`config.mk`:
```
export PLATFORM = asap7
export DESIGN_NAME = mmio_uart_tx
export DESIGN_NICKNAME = d
export VERILOG_FILES = /design/src/rtl/control_types.sv /design/src/rtl/uart_pkg.sv /design/src/rtl/sync_fifo.sv /design/src/rtl/mmio_uart_tx.sv
export SDC_FILE = /design/constraint.sdc
export NUM_CORES = 1
export LEC_CHECK = 0
export BUFFER_PORTS_ARGS = -buffer_cell BUFx4_ASAP7_75t_R
export CAP_MARGIN = 25
export CORE_ASPECT_RATIO = 0.6
export CORE_MARGIN = 3
export CORE_UTILIZATION = 62
export CORNER = TC
export DETAILED_ROUTE_END_ITERATION = 12
export HOLD_SLACK_MARGIN = 3.0
export PLACE_DENSITY = 0.95
export SLEW_MARGIN = 15
export SYNTH_ARGS = -nofsm -noshare
export SYNTH_HDL_FRONTEND = slang
export SYNTH_SLANG_ARGS = --single-unit
export TNS_END_PERCENT = 10
```
`constraint.sdc`:
```
# times in ps, capacitances in fF
create_clock -name clk -period 1015 [get_ports clk]
set_input_delay 50.75 -clock clk [delete_from_list [all_inputs] [get_ports clk]]
set_output_delay 50.75 -clock clk [all_outputs]
set_load 0.5 [all_outputs]
```
`src/rtl/control_types.sv`:
```
// rtl/control_types.sv - shared CPU memory-access control types
package control_types;

  typedef enum logic [2:0] {
    MEM_BYTE,
    MEM_HALF,
    MEM_WORD,
    MEM_BYTE_U,
    MEM_HALF_U
  } mem_op_t;

endpackage

```
`src/rtl/uart_pkg.sv`:
```
// rtl/uart_pkg.sv - register map, status bit positions and FSM states for mmio_uart_tx
package uart_pkg;

  localparam logic [1:0] REG_TXDATA  = 2'd0;
  localparam logic [1:0] REG_STATUS  = 2'd1;
  localparam logic [1:0] REG_BAUDDIV = 2'd2;
  localparam logic [1:0] REG_CTRL    = 2'd3;

  localparam int STAT_BUSY      = 0;
  localparam int STAT_FULL      = 1;
  localparam int STAT_EMPTY     = 2;
  localparam int STAT_OVF       = 3;
  localparam int STAT_COUNT_LSB = 8;

  typedef enum logic [1:0] {
    IDLE,
    START,
    DATA,
    STOP
  } tx_state_t;

endpackage

```
`src/rtl/sync_fifo.sv`:
```
// rtl/sync_fifo.sv - single-clock FIFO; pushes when full and pops when empty are ignored
module sync_fifo #(
  parameter int WIDTH = 8,
  parameter int DEPTH = 8
) (
  input  logic                   clk,
  input  logic                   reset,
  input  logic                   push,
  input  logic                   pop,
  input  logic [WIDTH-1:0]       wdata,
  output logic [WIDTH-1:0]       rdata,
  output logic                   full,
  output logic                   empty,
  output logic [$clog2(DEPTH):0] count
);

  localparam int AW = $clog2(DEPTH);

  logic [WIDTH-1:0] mem [DEPTH];
  logic [AW-1:0]    wr_ptr;
  logic [AW-1:0]    rd_ptr;
  logic             do_push;
  logic             do_pop;

  assign full    = (count == (AW + 1)'(DEPTH));
  assign empty   = (count == '0);
  assign do_push = push && !full;
  assign do_pop  = pop && !empty;
  assign rdata   = mem[rd_ptr];

  always_ff @(posedge clk) begin
    if (do_push) mem[wr_ptr] <= wdata;
  end

  // Pointers are exactly AW bits wide, so they wrap by natural overflow
  always_ff @(posedge clk) begin
    if (reset) begin
      wr_ptr <= '0;
      rd_ptr <= '0;
      count  <= '0;
    end else begin
      if (do_push) wr_ptr <= wr_ptr + 1'b1;
      if (do_pop)  rd_ptr <= rd_ptr + 1'b1;
      case ({do_push, do_pop})
        2'b10:   count <= count + 1'b1;
        2'b01:   count <= count - 1'b1;
        default: count <= count;
      endcase
    end
  end

endmodule

```
`src/rtl/mmio_uart_tx.sv`:
```
// rtl/mmio_uart_tx.sv - memory-mapped 8N1 UART transmitter with TX FIFO
module mmio_uart_tx
  import uart_pkg::*;
  import control_types::*;
#(
  parameter int          FIFO_DEPTH  = 8,
  parameter logic [15:0] DEFAULT_DIV = 16'd868
) (
  input  logic        clk,
  input  logic        reset,
  input  logic        sel,
  input  logic        wr_en,
  input  mem_op_t     mem_ctrl,
  input  logic [31:0] addr,
  input  logic [31:0] data_in,
  output logic [31:0] data_out,
  output logic        tx,
  output logic        irq
);

  localparam int CW = $clog2(FIFO_DEPTH) + 1;

  tx_state_t     state;
  logic [7:0]    shift;
  logic [15:0]   bit_cnt;
  logic [15:0]   baud_div;
  logic [2:0]    bit_idx;
  logic          ovf;
  logic          tx_q;
  logic [7:0]    fifo_rdata;
  logic          fifo_full;
  logic          fifo_empty;
  logic [CW-1:0] fifo_count;
  logic          store;
  logic [1:0]    reg_sel;
  logic          push;
  logic          pop;
  logic          bit_end;
  logic [15:0]   reload;
  logic          unused_bits;

  assign store   = sel && wr_en;
  assign reg_sel = addr[3:2];
  assign push    = store && (reg_sel == REG_TXDATA);
  assign bit_end = (bit_cnt == 16'd0);
  assign reload  = baud_div - 16'd1;
  assign pop     = !fifo_empty && ((state == IDLE) || ((state == STOP) && bit_end));

  // Access size and the undecoded address/data bits do not affect this peripheral
  assign unused_bits = ^{mem_ctrl, addr[31:4], addr[1:0], data_in[31:16]};

  sync_fifo #(
    .WIDTH(8),
    .DEPTH(FIFO_DEPTH)
  ) u_fifo (
    .clk  (clk),
    .reset(reset),
    .push (push),
    .pop  (pop),
    .wdata(data_in[7:0]),
    .rdata(fifo_rdata),
    .full (fifo_full),
    .empty(fifo_empty),
    .count(fifo_count)
  );

  always_ff @(posedge clk) begin
    if (reset) begin
      baud_div <= DEFAULT_DIV;
      ovf      <= 1'b0;
    end else begin
      if (push && fifo_full) begin
        ovf <= 1'b1;
      end else if (store && (reg_sel == REG_CTRL) && data_in[0]) begin
        ovf <= 1'b0;
      end
      if (store && (reg_sel == REG_BAUDDIV)) begin
        baud_div <= (data_in[15:0] == 16'd0) ? 16'd1 : data_in[15:0];
      end
    end
  end

  // bit_cnt counts down the cycles of the current bit and reloads from
  // baud_div at every boundary, so a divider change applies from the next bit
  always_ff @(posedge clk) begin
    if (reset) begin
      state   <= IDLE;
      tx_q    <= 1'b1;
      shift   <= 8'd0;
      bit_cnt <= 16'd0;
      bit_idx <= 3'd0;
    end else begin
      case (state)
        IDLE: begin
          if (pop) begin
            shift   <= fifo_rdata;
            bit_cnt <= reload;
            tx_q    <= 1'b0;
            state   <= START;
          end
        end
        START: begin
          if (bit_end) begin
            bit_cnt <= reload;
            bit_idx <= 3'd0;
            tx_q    <= shift[0];
            state   <= DATA;
          end else begin
            bit_cnt <= bit_cnt - 16'd1;
          end
        end
        DATA: begin
          if (bit_end) begin
            bit_cnt <= reload;
            if (bit_idx == 3'd7) begin
              tx_q  <= 1'b1;
              state <= STOP;
            end else begin
              shift   <= shift >> 1;
              tx_q    <= shift[1];
              bit_idx <= bit_idx + 3'd1;
            end
          end else begin
            bit_cnt <= bit_cnt - 16'd1;
          end
        end
        STOP: begin
          if (bit_end) begin
            if (pop) begin
              shift   <= fifo_rdata;
              bit_cnt <= reload;
              tx_q    <= 1'b0;
              state   <= START;
            end else begin
              state <= IDLE;
            end
          end else begin
            bit_cnt <= bit_cnt - 16'd1;
          end
        end
        default: begin
          tx_q  <= 1'b1;
          state <= IDLE;
        end
      endcase
    end
  end

  assign tx  = tx_q;
  assign irq = fifo_empty && (state == IDLE);

  always_comb begin
    data_out = 32'd0;
    if (sel) begin
      case (reg_sel)
        REG_STATUS: begin
          data_out[STAT_COUNT_LSB +: 8] = 8'(fifo_count);
          data_out[STAT_BUSY]           = (state != IDLE);
          data_out[STAT_FULL]           = fifo_full;
          data_out[STAT_EMPTY]          = fifo_empty;
          data_out[STAT_OVF]            = ovf;
        end
        REG_BAUDDIV: data_out[15:0] = baud_div;
        REG_CTRL:    data_out[0]    = ovf;
        default:     data_out       = 32'd0;
      endcase
    end
  end

endmodule

```
==> impl_metrics.toml, run 1 <==
[timing]
worst_pin_slew_ps = 249
finalMaxSlewViolations = 0
final_hold_viol_count = 0
relSlewSlack_pct = 22.1
setup_violations = 0
setup_tns_ps = 0
period_minus_slack_ps = 521
finalCritPeriodShare_pct = 51.4
hold_ws_ps = 7.06
rsz0062_at_grt = "no"
skew_ps = 6.61
fmax_mhz = 1920

[clock_tree]
clk_path_buf_depth = 2
cts.htree.levels = 4
cts-resized-gates = 0
cts_sinks = 124
clk_pin_slew_worst_paths_ps = 16
clk_latency_ps = 86
cts_made_buffers = 17
cts_tree = "built"
cts_root_buffer = "BUFx4"

[placement]
hpwl_mm = 1.52
gp_congestion = 0.590
portBuffers = 39
placedCellCount = 874

[layout]
stdcell_count = 917
layout-drive-gt1-share_pct = 31.3
final_core_util_pct = 70.3
area_delta_synth_final_pct = 7.56
num_antenna_cells = 0
fin_nets = 906

[hold_path]
hold_path.class = "input pin to flip-flop"

[worst_setup_path]
crit_required_ps = 1085
cp_common_cell = "AND4x1"
crit_path_end_kind = "flip-flop"
critPathMaxFanout = 18
cp-start-kind = "flip-flop"
worstPathCellList = "AND4x1 -> AND4x1 -> NOR2x1 -> AO221x1 -> NAND2x1 -> AND3x2"
crit_type = "flip-flop to flip-flop"
cp.arrival_ps = 591
crit_slowest_cell = "AND4x1"
max_stage_delay_ps = 105

[routing]
route.m4.wl_um = 471
routed_via_density = 8.14
drt-total-wl_mm = 2.21
ant_nets = 0
drt-m2-wl_um = 786
drt_iter0_drc = 229
dr.pass1.iters = 5
vias = 7468
wl_m3_um = 911
route.detailed.drc = 0
wl_per_cell_um = 2.41

[job]
maxCapViolCount = 0

[global_route]
grt_pass1_vias = 6216
grt_pass1_wl_mm = 3.35
grt_max_degree = 65
grtUsageTotal_pct = 7.24
grt-ovfl-total = 0

[synth]
ys_seq_area_share_pct = 35.5
ys_types = 40
yosys_warnings = 1
synth-seq-cells = 124
synth_cells = 830
synth_area_per_cell_um2 = 0.123
synth.cell_area_um2 = 102

[floorplan]
fp.dieW_um = 22.6
ioPinCount = 105
initial_core_util_pct = 65.3
die_area_um2 = 359
die_h_um = 15.9
core_area_um2 = 156
fp-row-count = 35

[power_and_ir_drop]
totalPowerFinal_uw = 704
power.leakage_uw = 0.103
peakVddDrop_mv = 3.08
power.density_nw_per_um2 = 6420

[status]
status = "complete, no violations"
area by class of cell:
class	count	area, um2
fill	648	46.5
clock buffer	23	5.44
clock inverter	9	1.18
sequential	124	36.2
multi-input combinational	559	56.4
inverter	64	2.80
tie	16	0.700
timing repair buffer	52	4.96
tap	70	2.04
power by group:
part	switching (uW)	internal, uW	total [uW]
clock	70.2	120	190
sequential	30.3	189	219
combinational	146	150	295
total	246	458	704
cell usage after synthesis (all sizes together):
cell / number / share of area (%)
AOI221: 2 / 0.40
OR2: 12 / 1.0
AOI211: 2 / 0.34
OAI22: 7 / 1.0
AOI21: 8 / 0.91
BUF: 82 / 6.4
NAND2: 108 / 9.3
NAND3: 3 / 0.47
OR4: 5 / 0.50
AO211: 1 / 0.23
DFFHQN: 124 / 35
OA211: 56 / 6.4
OA31: 2 / 0.43
AO21: 78 / 6.7
TIELO: 1 / 0.043
AO32: 6 / 0.69
OR5: 3 / 0.34
AO221: 7 / 1.0
AND3: 37 / 3.3
AND4: 14 / 1.4
OR3: 27 / 2.3
INV: 64 / 2.7
AND2: 32 / 2.8
AO222: 1 / 0.17
NOR2: 69 / 5.9
NOR3: 1 / 0.16
FA: 1 / 0.20
XOR2: 10 / 1.6
OAI21: 6 / 0.69
XNOR2: 12 / 1.9
OA21: 44 / 4.4
AND5: 4 / 0.63
OA222: 1 / 0.17
worst max-delay path: cells and delay by family (launching register included):
kind,cells,cell delay (ps)
AO/OA/AOI/OAI,1,95
AND/OR/NAND/NOR,5,322
flip-flops,1,73
state kept, by name (all words and copies together) (netlist names), named ones only:
register       count
u_fifo.mem        64
baud_div          16
bit_cnt           16
shift              8
u_fifo.count       4
bit_idx            3
u_fifo.rd_ptr      3
u_fifo.wr_ptr      3
state              2
ovf                1
tx                 1
layer usage:
| metal | GRT usage (%) | vias up |
|---|---|---|
| M1 | - | 2796 |
| M2 | 17.7 | 3927 |
| M3 | 12.0 | 673 |
| M4 | 4.60 | 70 |
| M5 | 1.15 | 2 |
| M6 | 0 | 0 |
| M7 | 0 | - |
metrics by stage:
step | instance area [um2] | worst slack [ps]
2_1_floorplan | 103 | 652
3_3_place_gp | 102 | 513
3_5_place_dp | 102 | 510
4_1_cts | 109 | 508
5_1_grt | 110 | 485
6_report | 110 | 494
repair_timing:
| action | CTS | global route |
|---|---|---|
| hold endpoints to repair | 0 | 12 |
| setup buffers | 0 | 0 |
| hold buffers | 0 | 11 |
cells by family (layout without fill, tap and decap cells):
group / after synthesis / in the layout / share of synthesized area (%)
AOI/OAI and AO/OA: 221 / 221 / 23.5
xor gates and xnor gates: 22 / 22 / 3.46
adders and majority gates: 1 / 1 / 0.200
buffers and inverters: 146 / 148 / 9.19
DFF: 124 / 124 / 35.5
other: 1 / 16 / 0.0429
and+or+nand+nor: 315 / 315 / 28.1
layout by cell type, fill, tap and decap left out, types with 2 or more instances in the layout:
cell      instances
DFFHQNx1        123
NAND2x1         108
AO21x1           78
NOR2x1           69
INVx1            64
OA211x2          56
OA21x2           44
BUFx4            40
AND2x2           31
AND3x1           30
OR3x1            27
BUFx10           17
TIELOx1          16
AND4x1           13
OR2x2            12
XNOR2x2          12
BUFx2            11
XOR2x2           10
AOI21x1           8
AND3x2            7
OAI22x1           7
AO221x1           7
AO32x1            6
OAI21x1           6
OR4x1             5
INVx6             5
BUFx24            4
AND5x1            3
NAND3x1           3
OR5x1             3
OA31x2            2
AOI211x1          2
AOI221x1          2
INVx5             2
BUFx3             2
path summary, 6_finish.rpt:
| check | from | cells after the start | endpoint | slack, ps |
|---|---|---|---|---|
| setup reg to reg | bit_cnt[0] | 6 | shift[6] | 494 |
| hold reg to reg | u_fifo.mem[7][2] | 2 | u_fifo.mem[7][2] | 66 |
| hold / removal | data_in[0] | 2 | u_fifo.mem[1][0] | 7 |
| setup / recovery | bit_cnt[0] | 6 | shift[6] | 494 |
Power figures use the tool's default switching activity.
==> run 2: changes to the inputs <==
- CORE_UTILIZATION: 62 -> 59
- PLACE_DENSITY: 0.95 -> 0.93
- clock period: 1015 -> 506 ps (I/O delays scaled with it)
==> run 2 against run 1 <==
  * Final cell count increased by 4.1%
  * Register-to-register slack lost 400 ps
  * Fmax increased by 27%
  * Global-route usage rose by 0.23 points
  * Sequential cell count is the same
  * Critical endpoint is now u_fifo.count[2]
  * Sequential share of layout area decreased by 0.79 points
  * Critical path type unchanged
  * Combinational power is 110% higher
  * Via count is 3.1% higher
  * Clock-buffer cell count decreased by 4
  * Largest cell class unchanged
  * Hold slack better by 0.48 ps
==> impl_metrics.toml, run 2 (synthesis results as in run 1) <==
[status]
status = "complete, no violations"

[placement]
gp_congestion = 0.568
placedCellCount = 882
portBuffers = 39
hpwl_mm = 1.53

[worst_setup_path]
crit_required_ps = 577
critPathMaxFanout = 12
cp.arrival_ps = 482
cp-start-kind = "flip-flop"
crit_path_end_kind = "flip-flop"
crit_type = "flip-flop to flip-flop"

[power_and_ir_drop]
peakVddDrop_mv = 4.52
power.density_nw_per_um2 = 12400
power.leakage_uw = 0.105

[routing]
drt-total-wl_mm = 2.35
route.detailed.drc = 0
dr.pass1.iters = 4
ant_nets = 0
vias = 7702
wl_per_cell_um = 2.46
drt_iter0_drc = 195
routed_via_density = 8.06

[layout]
regMostFlops = "u_fifo.mem"
mostFrequentLayoutCell = "DFFHQNx1"
fin_nets = 942
reg_top3 = "u_fifo.mem x64, baud_div x16, bit_cnt x16"
final_cell_mix = "DFFHQNx1, NAND2x1, AO21x1, NOR2x1, INVx1"
final_core_util_pct = 68.4
area_delta_synth_final_pct = 10.2
largest_reg_flops = 64
stdcell_count = 955
layout-drive-gt1-share_pct = 34.1
num_antenna_cells = 0

[global_route]
grt_pass1_vias = 6683
grt-ovfl-total = 0
grt_max_degree = 65
grtUsageTotal_pct = 7.47
grt_pass1_wl_mm = 3.58

[timing]
finalCritPeriodShare_pct = 81.2
period_minus_slack_ps = 411
setup_tns_ps = 0
setup_violations = 0
skew_ps = 7.89
rsz0062_at_grt = "no"
final_hold_viol_count = 0
fmax_mhz = 2430
worst_pin_slew_ps = 192
relSlewSlack_pct = 40.1
finalMaxSlewViolations = 0

[floorplan]
initial_core_util_pct = 62.1
die_area_um2 = 372
core_area_um2 = 164
die_h_um = 16.2
fp.dieW_um = 23.0
fp-row-count = 36
ioPinCount = 105

[clock_tree]
cts_sinks = 124
cts_made_buffers = 17
clk_latency_ps = 87
cts.htree.levels = 4
clk_path_buf_depth = 2
cts_tree = "built"
clk_pin_slew_worst_paths_ps = 17
cts_root_buffer = "BUFx4"

[job]
maxCapViolCount = 0

[hold_path]
hold_path.class = "input pin to flip-flop"
## run 2: changes by cell type in the layout (fill, tap and decap cells not counted)
cell | previous run | this run
BUFx2 | 11 | 41
BUFx3 | 2 | 8
CKINVDCx6p67 | 0 | 3
BUFx24 | 4 | 2
INVx3 | 1 | 3
INVx6 | 5 | 3
BUFx10 | 17 | 16
BUFx4f | 1 | 0
INVx8 | 0 | 1
## run 2: worst paths after layout
kind,cells past startpoint,slack [ps],from,endpoint
worst min-delay path,4,8,data_in[8],baud_div[8]
worst min register to register,2,67,u_fifo.mem[7][2],u_fifo.mem[7][2]
worst max register to register,8,95,bit_cnt[0],u_fifo.count[2]
worst max-delay path,8,95,bit_cnt[0],u_fifo.count[2]
## run 2: layout make-up
class / count / area (um2)
Clock buffer: 19 / 4.24
Clock inverter: 13 / 2.29
Fill cell: 675 / 51.9
Inverter: 64 / 2.80
Multi-Input combinational cell: 559 / 56.4
Sequential cell: 124 / 36.2
Tap cell: 72 / 2.10
Tie cell: 16 / 0.700
Timing Repair Buffer: 88 / 7.67
## run 2: power breakdown
group | switching [uW] | internal [uW]
Combinational | 303 | 310
Sequential | 55.8 | 378
Clock | 150 | 195
Total | 509 | 883
## run 2: repair_timing
action / in CTS / in global routing
hold buffers: 41 / 0
setup buffers: 0 / 0
resized for setup: 0 / 0
endpoints found under the hold margin: 93 / 0
endpoints found under the setup margin: 0 / 0
## run 2: through the flow
step	cell area (um2)	power, uW	setup WS [ps]	hold slack, ps
finish	112	1390	95.1	7.54
detailed placement	103	1040	103	66.2
floorplan	103	995	143	44.7
global route	112	1430	84.4	4.07
global placement	103	1030	104	65.8
CTS	112	1380	102	4.99
## run 2: layer usage
layer | GRT usage (%) | routed length (um)
M4 | 4.30 | 472
M7 | 0 | 0
M6 | 0 | 0
M2 | 17.8 | 826
M3 | 13.1 | 1000
M5 | 1.31 | 46
## run 2: critical path, stage by stage, from the launching register on
cell and delay, ps:
DFFHQNx1 71, AND4x1 73, AND4x1 66, OA21x2 53, AND2x2 30, FAx1 26, AND3x1 28, OR3x1 33
AOI21x1 12
==> run 3: changes to the inputs <==
- ABC_AREA: default -> 1
- clock period: 506 -> 400 ps (I/O delays scaled with it)
==> run 3 against run 2 <==
  * Clock-buffer cell count is 1 higher
  * Die area is 1.3% lower
  * Design area rose by 0.90%
  * Largest power group unchanged
  * Synthesized cell count decreased by 1.3%
==> impl_metrics.toml, run 3 <==
[worst_setup_path]
worst-path-buf-inv = 2
crit_required_ps = 469
max_stage_delay_ps = 71
crit_path_end_kind = "flip-flop"
crit_family = "simple AND/OR/NAND/NOR gates"
cp-start-kind = "flip-flop"
worstPathCellList = "AND3x1 -> NAND2x1 -> NAND2x2 -> INVx2 -> NAND2x2 -> BUFx3 -> NOR2x1 -> AND2x2 -> NAND2x1 -> AND3x1"
crit_type = "flip-flop to flip-flop"
cp.arrival_ps = 444
critPathMaxFanout = 13
crit_slowest_cell = "DFFHQNx1"

[layout]
final_cell_mix = "AO21x1, DFFHQNx1, NOR2x1, INVx1, OA21x2"
largest_reg_flops = 64
stdcell_count = 977
reg_top3 = "u_fifo.mem x64, baud_div x16, bit_cnt x16"
area_delta_synth_final_pct = 13.3
mostFrequentLayoutCell = "AO21x1"
fin_nets = 964
num_antenna_cells = 0
nFillCells = 679
regMostFlops = "u_fifo.mem"
layout-drive-gt1-share_pct = 26.5

[synth]
synth-seq-cells = 124
yosys_warnings = 1
synth_area_leaders = "DFFHQNx1, AO21x1, NOR2x1"
ys_top_cells_by_count = "AO21x1, DFFHQNx1, NOR2x1, INVx1, BUFx2"
synth_area_per_cell_um2 = 0.122
netlist.area_leader.share_pct = 36.1
yosysMostFrequentCell = "AO21x1"
synth.cell_area_um2 = 100
ys_seq_area_share_pct = 36.1
synth_async_sr_flop_share_pct = 0
synth_cells = 819
ys_types = 42
yosysTopAreaCell = "DFFHQNx1"
synth-main-ff-cell = "DFFHQNx1"

[power_and_ir_drop]
switching_share_pct = 40.5
switchingPower_uw = 775
internal-power_uw = 1140
pwr-share-seq_pct = 28.1
power.density_nw_per_um2 = 16900
p_comb_share_pct = 48.8
peakVddDrop_mv = 6.70
clkPwrFrac_pct = 23.1
totalPowerFinal_uw = 1910
power.leakage_uw = 0.105

[clock_tree]
cts_tree = "built"
clk_pin_slew_worst_paths_ps = 16
cts.htree.levels = 4
cts_root_buffer = "BUFx4"
cts_made_buffers = 17
clk_path_buf_depth = 2
cts_sinks = 124
cts-resized-gates = 0
clk_latency_ps = 86

[job]
maxCapViolCount = 0

[global_route]
grt_pass1_vias = 6603
grt_pass1_wl_mm = 3.55
grt_max_degree = 33
grt-ovfl-total = 0
grtUsageTotal_pct = 7.44

[floorplan]
fp.dieW_um = 22.8
ioPinCount = 105
fp-row-count = 36
initial_core_util_pct = 61.5
die_area_um2 = 367
die_h_um = 16.1
core_area_um2 = 163

[routing]
wl_per_cell_um = 2.37
dr.pass1.iters = 4
routed_via_density = 7.82
ant_nets = 0
vias = 7639
drt_iter0_drc = 143
route.detailed.drc = 0
drt-total-wl_mm = 2.31

[placement]
hpwl_mm = 1.60
portBuffers = 39
gp_congestion = 0.565
placedCellCount = 896

[timing]
skew_ps = 6.48
worst_pin_slew_ps = 189
setup_violations = 0
finalCritPeriodShare_pct = 93.7
relSlewSlack_pct = 40.9
fmax_mhz = 2670
setup_tns_ps = 0
final_hold_viol_count = 0
finalMaxSlewViolations = 0
period_minus_slack_ps = 375
rsz0062_at_grt = "no"

[status]
status = "complete, no violations"

[hold_path]
hold_path.class = "input pin to flip-flop"
-- run 3: cell types whose count changed after synthesis, sizes merged, moves of 26 or more --
cell   change
AO21      +95
AOI21     +26
NAND2     -66
NOR2      +32
OA211     -52
OAI21     +26
-- run 3: worst reg2reg max path, stage by stage, from the launching register on --
cell and delay (ps):
DFFHQNx1 71, AND3x1 54, NAND2x1 36, NAND2x2 28, INVx2 17, NAND2x2 18, BUFx3 40, NOR2x1 28
AND2x2 29, NAND2x1 11, AND3x1 29
-- run 3: final timing paths --
check,cells past startpoint,from,slack (ps),to
setup reg to reg,10,u_fifo.count[2],25,u_fifo.rd_ptr[2]
hold / removal,5,reset,10,u_fifo.count[0]
setup / recovery,10,u_fifo.count[2],25,u_fifo.rd_ptr[2]
hold reg to reg,2,shift[5],65,shift[4]
-- run 3: cell families (layout without fill, tap and decap cells) --
logic type,count (synthesis),count (layout),synth area share [%]
buffers and inverters,135,206,8.62
adder cells (fa/ha/maj),1,1,0.204
flip-flops,124,124,36.1
AND/OR/NAND/NOR,231,231,21.8
other,1,16,0.0437
XOR/XNOR,12,12,1.92
AO/OA/AOI/OAI,315,315,31.3
-- run 3: area by class of cell --
| cell class | instances | area (um2) | share of cell area, % |
|---|---|---|---|
| multi-input combinational | 559 | 55.3 | 48.7 |
| sequential | 124 | 36.2 | 31.9 |
| timing repair buffer | 102 | 8.84 | 7.79 |
| clock buffer | 20 | 4.45 | 3.92 |
| inverter | 72 | 3.27 | 2.88 |
| clock inverter | 12 | 2.61 | 2.30 |
| tap | 72 | 2.10 | 1.85 |
| tie | 16 | 0.700 | 0.617 |
-- run 3: through the flow --
stage / util, % / hold WS [ps] / cell area, um2 / setup WS (ps)
3_5_place_dp: 63.2 / 55.9 / 103 / 40.0
5_1_grt: 69.7 / 6.79 / 113 / 19.4
2_1_floorplan: - / 30.8 / 101 / 58.9
4_1_cts: 69.6 / 3.95 / 113 / 36.0
6_report: 69.7 / 9.52 / 113 / 25.3
3_3_place_gp: 63.2 / 56.0 / 103 / 42.7
-- run 3: power by group through the flow --
stage	logic (uW)	registers, uW	clock network [uW]
6_report	933	538	442
5_1_grt	968	541	454
4_1_cts	923	537	441
3_5_place_dp	906	548	0
3_3_place_gp	897	547	0
2_1_floorplan	826	541	0
-- run 3: per-layer routing --
layer	up-vias	track usage, %	routed length (um)
M7	-	0	0
M6	0	0	0
M5	2	1.30	39
M4	66	3.95	466
M3	680	13.4	1010
M2	3999	17.5	792
M1	2892	-	-
-- run 3: repair_timing --
action,4_1_cts,5_1_grt
hold endpoints to repair,96,1
setup buffers,0,0
hold buffers,48,1
